$ cat src/rtl/pipe_ctrl_pkg.sv
// Shared types and constants for the RV32 pipeline sequencing unit.
package pipe_ctrl_pkg;

    localparam int unsigned REG_W = 5;
    localparam int unsigned FWD_W_BITS = 2;

    typedef enum logic [1:0] {
        INIT     = 2'd0,
        RUN      = 2'd1,
        MEM_WAIT = 2'd2
    } state_t;

    localparam logic [FWD_W_BITS-1:0] FWD_RF = 2'b00;
    localparam logic [FWD_W_BITS-1:0] FWD_W  = 2'b01;
    localparam logic [FWD_W_BITS-1:0] FWD_M  = 2'b10;

    // All-zero bubble; its rd field doubles as the never-forwarded x0.
    localparam logic [31:0]      BUBBLE = 32'h0000_0000;
    localparam logic [REG_W-1:0] REG_X0 = BUBBLE[11:7];

endpackage

$ cat src/rtl/forward_unit.sv
// Operand bypass select for one E-stage source register; M wins over W.
module forward_unit
    import pipe_ctrl_pkg::*;
(
    input  logic [REG_W-1:0]      rs,
    input  logic [REG_W-1:0]      rd_m,
    input  logic                  reg_write_m,
    input  logic [REG_W-1:0]      rd_w,
    input  logic                  reg_write_w,
    output logic [FWD_W_BITS-1:0] fwd
);

    always_comb begin
        fwd = FWD_RF;
        if (reg_write_m && (rd_m != REG_X0) && (rd_m == rs)) begin
            fwd = FWD_M;
        end else if (reg_write_w && (rd_w != REG_X0) && (rd_w == rs)) begin
            fwd = FWD_W;
        end
    end

endmodule

$ cat src/rtl/pipeline_ctrl.sv
// Stall/flush/forward sequencing for the 5-stage pipeline, with start-up
// flush and data-memory wait handling including a sticky timeout flag.
module pipeline_ctrl
    import pipe_ctrl_pkg::*;
#(
    parameter int unsigned FLUSH_CYCLES = 2,
    parameter int unsigned MEM_TIMEOUT  = 255,
    parameter int unsigned CNT_W        = 8
) (
    input  logic                  clk,
    input  logic                  reset,
    input  logic [REG_W-1:0]      Rs1D,
    input  logic [REG_W-1:0]      Rs2D,
    input  logic [REG_W-1:0]      Rs1E,
    input  logic [REG_W-1:0]      Rs2E,
    input  logic [REG_W-1:0]      RdE,
    input  logic                  LoadE,
    input  logic                  PCSrcE,
    input  logic [REG_W-1:0]      RdM,
    input  logic                  RegWriteM,
    input  logic                  DMemReqM,
    input  logic                  DMemReadyM,
    input  logic [REG_W-1:0]      RdW,
    input  logic                  RegWriteW,
    output logic                  StallF,
    output logic                  StallD,
    output logic                  StallE,
    output logic                  StallM,
    output logic                  FlushD,
    output logic                  FlushE,
    output logic                  FlushW,
    output logic [FWD_W_BITS-1:0] ForwardAE,
    output logic [FWD_W_BITS-1:0] ForwardBE,
    output logic                  Ready,
    output logic                  MemTimeout
);

    state_t                  state;
    logic [CNT_W-1:0]        cnt;
    logic                    memwait;
    logic                    load_use;
    logic [FWD_W_BITS-1:0]   fwd_a;
    logic [FWD_W_BITS-1:0]   fwd_b;

    assign memwait  = DMemReqM & ~DMemReadyM;
    assign load_use = LoadE & (RdE != REG_X0) & ((RdE == Rs1D) | (RdE == Rs2D));

    forward_unit u_fwd_a (
        .rs          (Rs1E),
        .rd_m        (RdM),
        .reg_write_m (RegWriteM),
        .rd_w        (RdW),
        .reg_write_w (RegWriteW),
        .fwd         (fwd_a)
    );

    forward_unit u_fwd_b (
        .rs          (Rs2E),
        .rd_m        (RdM),
        .reg_write_m (RegWriteM),
        .rd_w        (RdW),
        .reg_write_w (RegWriteW),
        .fwd         (fwd_b)
    );

    // Sequencer: start-up flush count, memory wait count, sticky flags.
    always_ff @(posedge clk or negedge reset) begin
        if (!reset) begin
            state      <= INIT;
            cnt        <= '0;
            Ready      <= 1'b0;
            MemTimeout <= 1'b0;
        end else begin
            case (state)
                INIT: begin
                    if (cnt == CNT_W'(FLUSH_CYCLES - 1)) begin
                        state <= RUN;
                        cnt   <= '0;
                        Ready <= 1'b1;
                    end else begin
                        cnt <= cnt + CNT_W'(1);
                    end
                end
                RUN: begin
                    if (memwait) begin
                        state <= MEM_WAIT;
                        cnt   <= '0;
                    end
                end
                MEM_WAIT: begin
                    if (!memwait) begin
                        state <= RUN;
                    end else if (cnt != CNT_W'(MEM_TIMEOUT)) begin
                        cnt <= cnt + CNT_W'(1);
                        if ((cnt + CNT_W'(1)) == CNT_W'(MEM_TIMEOUT)) begin
                            MemTimeout <= 1'b1;
                        end
                    end
                end
                default: begin
                    state <= INIT;
                    cnt   <= '0;
                end
            endcase
        end
    end

    // Hazard priority: memory hold, then taken branch, then load-use.
    always_comb begin
        StallF    = 1'b0;
        StallD    = 1'b0;
        StallE    = 1'b0;
        StallM    = 1'b0;
        FlushD    = 1'b0;
        FlushE    = 1'b0;
        FlushW    = 1'b0;
        ForwardAE = fwd_a;
        ForwardBE = fwd_b;
        if (state == INIT) begin
            StallF    = 1'b1;
            FlushD    = 1'b1;
            FlushE    = 1'b1;
            FlushW    = 1'b1;
            ForwardAE = FWD_RF;
            ForwardBE = FWD_RF;
        end else if (memwait) begin
            StallF = 1'b1;
            StallD = 1'b1;
            StallE = 1'b1;
            StallM = 1'b1;
            FlushW = 1'b1;
        end else if (PCSrcE) begin
            FlushD = 1'b1;
            FlushE = 1'b1;
        end else if (load_use) begin
            StallF = 1'b1;
            StallD = 1'b1;
            FlushE = 1'b1;
        end
    end

endmodule

$ cat config.mk
export PLATFORM = ihp-sg13g2
export DESIGN_NAME = pipeline_ctrl
export DESIGN_NICKNAME = d
export VERILOG_FILES = /design/src/rtl/pipe_ctrl_pkg.sv /design/src/rtl/forward_unit.sv /design/src/rtl/pipeline_ctrl.sv
export SDC_FILE = /design/constraint.sdc
export NUM_CORES = 1
export LEC_CHECK = 0
export BUFFER_PORTS_ARGS = -buffer_cell sg13g2_buf_2
export CAP_MARGIN = 10
export CORE_MARGIN = 25
export CORE_UTILIZATION = 45
export DETAILED_ROUTE_END_ITERATION = 8
export GPL_TIMING_DRIVEN = 1
export PLACE_DENSITY = 0.74
export SETUP_SLACK_MARGIN = 0.05
export SLEW_MARGIN = 20
export SYNTH_ARGS = -nofsm -noshare
export SYNTH_HDL_FRONTEND = slang
export SYNTH_SLANG_ARGS = --single-unit
export TNS_END_PERCENT = 30
$ cat constraint.sdc
create_clock -name clk -period 1 [get_ports clk]
set_input_delay 0.05 -clock clk [delete_from_list [all_inputs] [get_ports clk]]
set_output_delay 0.05 -clock clk [all_outputs]
set_load 0.005 [all_outputs]
==> flow_metrics.tcl, run 1 <==
set metrics [dict create \
    status "finished with violations" \
    violations "negative setup slack" \
    post_drt_wl_per_cell_um 24.76 \
    first_pass_iters 4 \
    rows 18 \
    vias_per_cell 5.710 \
    grt_max_degree 9 \
    yosys_warnings 1 \
    r2r_start "state[0]$_DFFE_PN0P_" \
    layout_commonest_cell "buf_2" \
    finalNetCount 282 \
    tightest_slew_ps 211.9 \
    place.gp.congestion 0.5733 \
    synth_cells 155 \
    ys_seq_area_share_pct 26.82 \
    via_count 1359 \
    hpwl_um 4855 \
    track_usage_pct 5.583 \
    antenna_found_initial 0 \
    cp-end-kind "flop" \
    mostFrequentLayoutCells "buf_2 (68), xor2_1 (20), buf_1 (20), xnor2_1 (12)" \
    power_density_nw_per_um2 627.7 \
    startpoint "state[0]$_DFFE_PN0P_" \
    worstPathRequired_ps 1070 \
    min_period_over_period_pct 102.9 \
    period_needed_ps 1029 \
    drc 0 \
    h-tree-depth 1 \
    synth.distinct_cells 30 \
    syn_nets 198 \
    final.setup_skew_ps 11.25 \
    synth_top_area_share_pct 26.82 \
    overflow 0 \
    drt_iter0_drc 63 \
    num_io_pins 56 \
    maxCapViolations 0 \
    initial_core_util_pct 46.60 \
    arrival_ps 1100 \
    hold_path.class "in2async" \
    utilization_pct 62.96 \
    antenna_left 0 \
    cts_made_buffers 3 \
    fanout_violations 0 \
    route.metal3.wl_um 2697 \
    crit_type "reg2reg" \
    port_buffers 55 \
    leakage_nw 128.9 \
    antenna_cells 0 \
    maxSlewViolCount 0 \
    avgSynthCellArea_um2 14.14 \
    synth.area.top_cells "dfrbpq_1 (27%), xor2_1 (13%), xnor2_1 (7.9%)" \
    start_kind "flop" \
    timing.hold.ws_ps 114.3 \
    layout-drive-gt1-share_pct 35.71 \
    vdd_ir_drop_max_v 0.007947 \
    dieArea_um2 14350 \
    areaGrowthSynthToFinish_pct 35.10 \
    die_h_um 119.8 \
    routed_wl_um 5893 \
    finalHoldViolCount 0 \
    relSlewSlack_pct 91.55 \
    finalSetupTns_ps -125.5 \
    netlist_area_um2 2192 \
    synth_seq_cells 12 \
    die_w_um 119.8 \
    wl_metal2_um 2968 \
    cts.path.max_buffers 2 \
    cts_tree "built" \
    r2r_cells 6 \
    num_tap_cells 0 \
    fmax_ghz 0.9715 \
    synth.largest_area_cell "dfrbpq_1" \
    clk_latency_ps 180 \
    setup_viol 7 \
    root_buffer "buf_2" \
    rsz0062_at_grt "true" \
    fillCellCount 244 \
    metal4_wirelength_um 227 \
    cp_max_fo 7 \
    grt_first_pass_wirelength_um 8834 \
    fin_ws_ps -29.30 \
    core_um2 4703 \
    cts.sinks 12 \
    cts.clk_slew.worst_paths_ps 80 \
    grt_pass1_vias 1412 \
]
## path summary, 6_finish.rpt
path	slack [ps]	endpoint
min reg2reg	290	Ready$_DFFE_PN0P_
max	-30	cnt[3]$_DFFE_PN0P_
max reg2reg	-30	cnt[3]$_DFFE_PN0P_
min	110	cnt[3]$_DFFE_PN0P_
min in group clk	160	state[1]$_DFFE_PN0P_
max in group asynchronous	610	Ready$_DFFE_PN0P_
## registers in the layout, summed over array words and instances (netlist names)
| name | count |
|---|---|
| MemTimeout | 1 |
| state | 2 |
| Ready | 1 |
| cnt | 8 |
## Yosys cell counts (all sizes together)
library cell,number
nor2,10
a22oi,1
and4,1
a21o,7
o21ai,7
dfrbpq,12
a221oi,2
or2,2
nand2b,8
nand2,4
mux2,1
or3,8
nor2b,7
xor2,20
and3,1
inv,4
or4,2
nor3,8
nand3b,4
nor4,11
xnor2,12
a21oi,5
buf,7
nand3,7
and2,2
nand4,2
## worst max-delay path, stage by stage (launching register included)
cell and delay (ps):
dfrbpq_2 200, buf_2 80, nand2b_1 120, nor4_2 190
buf_2 160, or3_1 100, a21o_1 90
## kinds of logic (layout without fill, tap and decap cells)
group,after synthesis,in the layout,synth area share (%)
flops,12,12,26.82
compound gates,22,22,10.84
simple gates,77,77,35.35
buf+inv,11,94,4.967
xor+xnor,32,32,21.19
mux,1,1,0.8278
## per-stage QoR
stage	instance area, um2	total power, W	instances	setup slack [ps]
6_report	2961	0.001859	238	-29.30
5_1_grt	2961	0.001979	238	-69.32
4_1_cts	2885	0.001794	237	6.752
3_5_place_dp	2783	0.001554	226	20.65
3_3_place_gp	2783	0.001536	226	21.15
2_1_floorplan	2197	0.001285	155	63.84
## where the power goes
group	internal, W	switching (W)	total, W
clock network	0.0000714	0.000105	0.000177
registers	0.000729	0.0000337	0.000763
logic	0.000463	0.000456	0.000919
## final cells by class
cell class	instances	area [um2]	share of cell area (%)
multi-input combinational	132	1542	52.08
sequential	12	596.9	20.16
inverter	4	21.77	0.7353
clock buffer	4	34.47	1.164
timing repair buffer	86	765.7	25.86
## timing repair
| action | CTS | global route |
|---|---|---|
| setup endpoints to repair | 13 | 18 |
| hold buffers | 0 | 0 |
| setup buffers | 7 | 1 |
| resized for setup | 4 | 14 |
| pin swaps | 8 | 7 |
## layer usage
metal   share of wire (%)  vias up  track usage, %
Metal5                  0        -               0
Metal4                3.9        0          0.2654
Metal3                 46       45           9.245
Metal2                 50      591           13.30
Metal1                  -      723               -
Note: power is estimated with default switching activity, not from simulation.
==> run 2, diff against run 1 <==
CTS_CLUSTER_DIAMETER = 100   (was default)
SETUP_SLACK_MARGIN = default   (was 0.05)
==> flow_metrics.tcl, run 2 (same netlist as run 1, synthesis figures left out) <==
set metrics [dict create \
    r2r_start "state[0]$_DFFE_PN0P_" \
    route.metal3.wl_um 2712 \
    antenna_found_initial 0 \
    maxCapViolations 0 \
    min_period_over_period_pct 100.1 \
    die_w_um 119.8 \
    largest_register_ff_count 8 \
    grt_pass1_vias 1398 \
    core_um2 4703 \
    cts.clk_slew.worst_paths_ps 70 \
    dieArea_um2 14350 \
    wl_metal2_um 3149 \
    cp_max_fo 8 \
    cts_made_buffers 3 \
    layout_commonest_cell "buf_2" \
    worstPathRequired_ps 1060 \
    max_stage_delay_ps 220 \
    regMostFlops "cnt" \
    first_pass_iters 4 \
    cp_cell_sequence "nand2b_1, nor4_2, buf_4, or3_1, a21o_1" \
    routed_wl_um 6157 \
    clk_latency_ps 170 \
    track_usage_pct 5.734 \
    timing.hold.ws_ps 87.24 \
    hpwl_um 4918 \
    fanout_violations 0 \
    die_h_um 119.8 \
    port_buffers 55 \
    cts.path.max_buffers 2 \
    cts_tree "built" \
    vias_per_cell 6.008 \
    hold_path.class "in2async" \
    arrival_ps 1060 \
    fin_area_um2 2941 \
    reg2reg_setup_slack_ps -1 \
    drt_iter0_drc 115 \
    overflow 0 \
    start_kind "flop" \
    place_area_um2 2774 \
    final.setup_skew_ps 0.3264 \
    tightest_slew_ps 244.7 \
    setup_viol 1 \
    place.gp.congestion 0.6091 \
    vdd_ir_drop_max_v 0.002156 \
    grt_max_degree 9 \
    leakage_nw 127.4 \
    root_buffer "buf_2" \
    via_count 1424 \
    drc 0 \
    status "finished with violations" \
    h-tree-depth 1 \
    finalNetCount 282 \
    antenna_left 0 \
    cp_num_buf_inv 1 \
    metal4_wirelength_um 282 \
    r2r_cells 5 \
    rsz0062_at_grt "true" \
    layout-drive-gt1-share_pct 32.07 \
    cp-end-kind "flop" \
    crit_slowest_cell "dfrbpq_2" \
    antenna_cells 0 \
    mostFrequentLayoutCells "buf_2 (60), buf_1 (26), xor2_1 (20), xnor2_1 (12)" \
    rows 18 \
    num_tap_cells 0 \
    period_needed_ps 1001 \
    fmax_ghz 0.9987 \
    num_io_pins 56 \
    grt_first_pass_wirelength_um 9072 \
    violations "negative setup slack" \
    fin_ws_ps -1.327 \
    relSlewSlack_pct 90.24 \
    areaGrowthSynthToFinish_pct 34.19 \
    post_drt_wl_per_cell_um 25.98 \
    reg2reg_to "cnt[5]$_DFFE_PN0P_" \
    cts.sinks 12 \
    cp_top_family "simple AND/OR/NAND/NOR gates" \
    maxSlewViolCount 0 \
    top_regs "cnt (8), state (2)" \
    power_density_nw_per_um2 631.8 \
    finalHoldViolCount 0 \
    initial_core_util_pct 46.60 \
    crit_type "reg2reg" \
]
-- run 2: cell count changes in the layout (fill, tap and decap cells not counted), sizes merged --
cell | before | now
buf | 90 | 89
-- run 2: area by class of cell --
cell class,count,area [um2]
multi-input combinational,132,1537
sequential,12,596.9
timing repair buffer,86,758.4
fill,251,1762
inverter,4,21.77
clock buffer,3,27.22
-- run 2: worst max-delay path by stage --
| stage | start | endpoint | slack (ps) | depth (start not counted) |
|---|---|---|---|---|
| floorplan | cnt[4]$_DFFE_PN0P_ | cnt[3]$_DFFE_PN0P_ | 30 | 5 |
| global placement | cnt[2]$_DFFE_PN0P_ | cnt[7]$_DFFE_PN0P_ | 30 | 4 |
| detailed placement | cnt[2]$_DFFE_PN0P_ | cnt[7]$_DFFE_PN0P_ | 20 | 4 |
| CTS | state[0]$_DFFE_PN0P_ | FlushE | 4 | 6 |
| global route | state[0]$_DFFE_PN0P_ | FlushE | -70 | 6 |
| finish | state[0]$_DFFE_PN0P_ | cnt[5]$_DFFE_PN0P_ | -1 | 5 |
-- run 2: power by group --
group	internal [W]	switching, W
Combinational	0.000462	0.000467
Sequential	0.000733	0.0000376
Clock	0.0000602	0.0000991
Total	0.00125	0.000603
-- run 2: what timing repair did --
action,in CTS,in global routing
setup buffers,3,6
setup endpoints to repair,8,16
gates resized for setup,7,11
hold buffers,0,0
pin swaps,2,5
-- run 2: routing by layer --
layer   GRT usage [%]  share of wire [%]  up-vias
Metal1              -                  -      722
Metal4         0.3650                4.6        4
Metal5              0               0.19        -
Metal2          14.43                 51      643
Metal3          8.840                 44       55
-- run 2: stage by stage --
step,utilization (%),cells,TNS (ps),total power [W],worst slack [ps]
4_1_cts,60.42,231,0,0.001783,3.881
3_3_place_gp,58.99,226,0,0.001532,25.71
6_report,62.54,237,-1.327,0.001858,-1.327
3_5_place_dp,58.99,226,0,0.001557,21.26
2_1_floorplan,-,155,0,0.001281,27.40
5_1_grt,62.54,237,-426.0,0.001973,-74.49
==> run 3, diff against run 2 <==
BUFFER_PORTS_ARGS = default   (was -buffer_cell sg13g2_buf_2)
CORE_UTILIZATION = 25   (was 45)
DONT_BUFFER_PORTS = 1   (was default)
PLACE_DENSITY = 0.36   (was 0.74)
==> flow_metrics.tcl, run 3 (same netlist as run 1, synthesis figures left out) <==
set metrics [dict create \
    status "finished with violations" \
    port_buffers 0 \
    layout_commonest_cell "buf_1" \
    num_io_pins 56 \
    regMostFlops "cnt" \
    setup_viol 1 \
    rows 24 \
    finalHoldViolCount 0 \
    cts.sinks 12 \
    post_drt_wl_per_cell_um 30.65 \
    track_usage_pct 3.773 \
    h-tree-depth 1 \
    core_um2 8448 \
    worstPathRequired_ps 950 \
    start_kind "flop" \
    cts.clk_slew.worst_paths_ps 50 \
    maxSlewViolCount 0 \
    metal4_wirelength_um 84 \
    min_path_cells 2 \
    num_tap_cells 0 \
    maxCapViolations 0 \
    fin_area_um2 2482 \
    arrival_ps 960 \
    finalNetCount 232 \
    antenna_left 0 \
    antenna_found_initial 0 \
    place.gp.congestion 0.5483 \
    vias_per_cell 6.455 \
    overflow 0 \
    cp_max_fo 7 \
    vdd_ir_drop_max_v 0.004404 \
    r2r_cells 5 \
    utilization_pct 29.38 \
    fanout_violations 0 \
    die_w_um 143.6 \
    die_h_um 143.6 \
    multiInputGateArea_um2 1515 \
    areaGrowthSynthToFinish_pct 13.25 \
    final.setup_skew_ps 2.132 \
    leakage_nw 378.4 \
    hpwl_um 4834 \
    grt_max_degree 13 \
    fmax_ghz 0.9933 \
    period_needed_ps 1007 \
    dieArea_um2 20630 \
    cts_made_buffers 3 \
    timing.hold.ws_ps 66.94 \
    grt_pass1_vias 1253 \
    via_count 1207 \
    cts.path.max_buffers 2 \
    min_period_over_period_pct 100.7 \
    grt_first_pass_wirelength_um 8467 \
    wl_metal2_um 2657 \
    hold_path.class "in2reg" \
    layout-drive-gt1-share_pct 11.76 \
    tightest_slew_ps 244.4 \
    initial_core_util_pct 25.95 \
    drc 0 \
    rsz0062_at_grt "true" \
    route.metal3.wl_um 2990 \
    routed_wl_um 5732 \
    antenna_cells 0 \
    fin_ws_ps -6.725 \
    root_buffer "buf_4" \
    relSlewSlack_pct 90.25 \
    finalPower_w 0.001743 \
    cts_tree "built" \
    top_regs "cnt (8), state (2)" \
    drt_iter0_drc 90 \
    dp_slack_ps -13.96 \
    first_pass_iters 4 \
    place_area_um2 2333 \
    fillCellCount 594 \
    largest_register_ff_count 8 \
    seq_area_um2 596.9 \
    cp-end-kind "output pin" \
    mostFrequentLayoutCells "buf_1 (27), xor2_1 (20), xnor2_1 (12), nor4_1 (9)" \
    power_density_nw_per_um2 702.0 \
    crit_type "reg2out" \
    violations "negative setup slack" \
    clk_latency_ps 170 \
]
[run 3: cell count changes in the layout (fill, tap and decap cells not counted)]
cell | previous run | this run
buf_4 | 2 | 4
buf_2 | 60 | 6
nor4_2 | 4 | 2
buf_1 | 26 | 27
dlygate4sd3_1 | 0 | 1
nor4_1 | 7 | 9
[run 3: timing repair]
action / CTS / global route
resized for setup: 13 / 3
hold buffers: 1 / 0
pin swaps: 5 / 12
setup buffers: 4 / 0
endpoints found under the setup margin: 13 / 12
hold endpoints to repair: 12 / 0
[run 3: through the flow]
step | TNS, ps | cells
2_1_floorplan | 0 | 155
3_3_place_gp | -48.32 | 177
4_1_cts | 0 | 185
3_5_place_dp | -38.07 | 177
5_1_grt | -471.1 | 187
6_report | -6.725 | 187
[run 3: final cells by class]
cell class / instances / share of cell area, %
inverters: 4 / 0.8772
flip-flops and latches: 12 / 24.05
multi-input cells: 132 / 61.04
repair buffers: 36 / 12.28
clock buffers: 3 / 1.754
[run 3: worst paths after layout]
kind | startpoint | end | slack (ps)
min reg2reg | MemTimeout$_DFFE_PN0P_ | MemTimeout$_DFFE_PN0P_ | 300
max in group asynchronous | reset | Ready$_DFFE_PN0P_ | 320
min | DMemReqM | state[1]$_DFFE_PN0P_ | 70
max | state[1]$_DFFE_PN0P_ | FlushE | -7
max reg2reg | cnt[3]$_DFFE_PN0P_ | cnt[6]$_DFFE_PN0P_ | 20
min in group asynchronous | reset | cnt[7]$_DFFE_PN0P_ | 540
[run 3: routing by layer]
| metal | vias to the layer above | track usage [%] | share of wire, % |
|---|---|---|---|
| Metal4 | 0 | 0 | 1.5 |
| Metal3 | 19 | 6.980 | 52 |
| Metal1 | 621 | - | - |
| Metal5 | - | 0 | 0 |
| Metal2 | 567 | 8.217 | 46 |
[run 3: worst max-delay path: stages, from the launching register on]
cell and delay (ps):
dfrbpq_2 200, buf_2 100, nor2_2 150, nor2_2 70
or2_1 120, o21ai_1 150
[run 3: report_power, final]
group	internal, W	switching [W]	total (W)
logic	0.000350	0.000405	0.000756
registers	0.000736	0.0000322	0.000768
clock network	0.000111	0.000108	0.000219
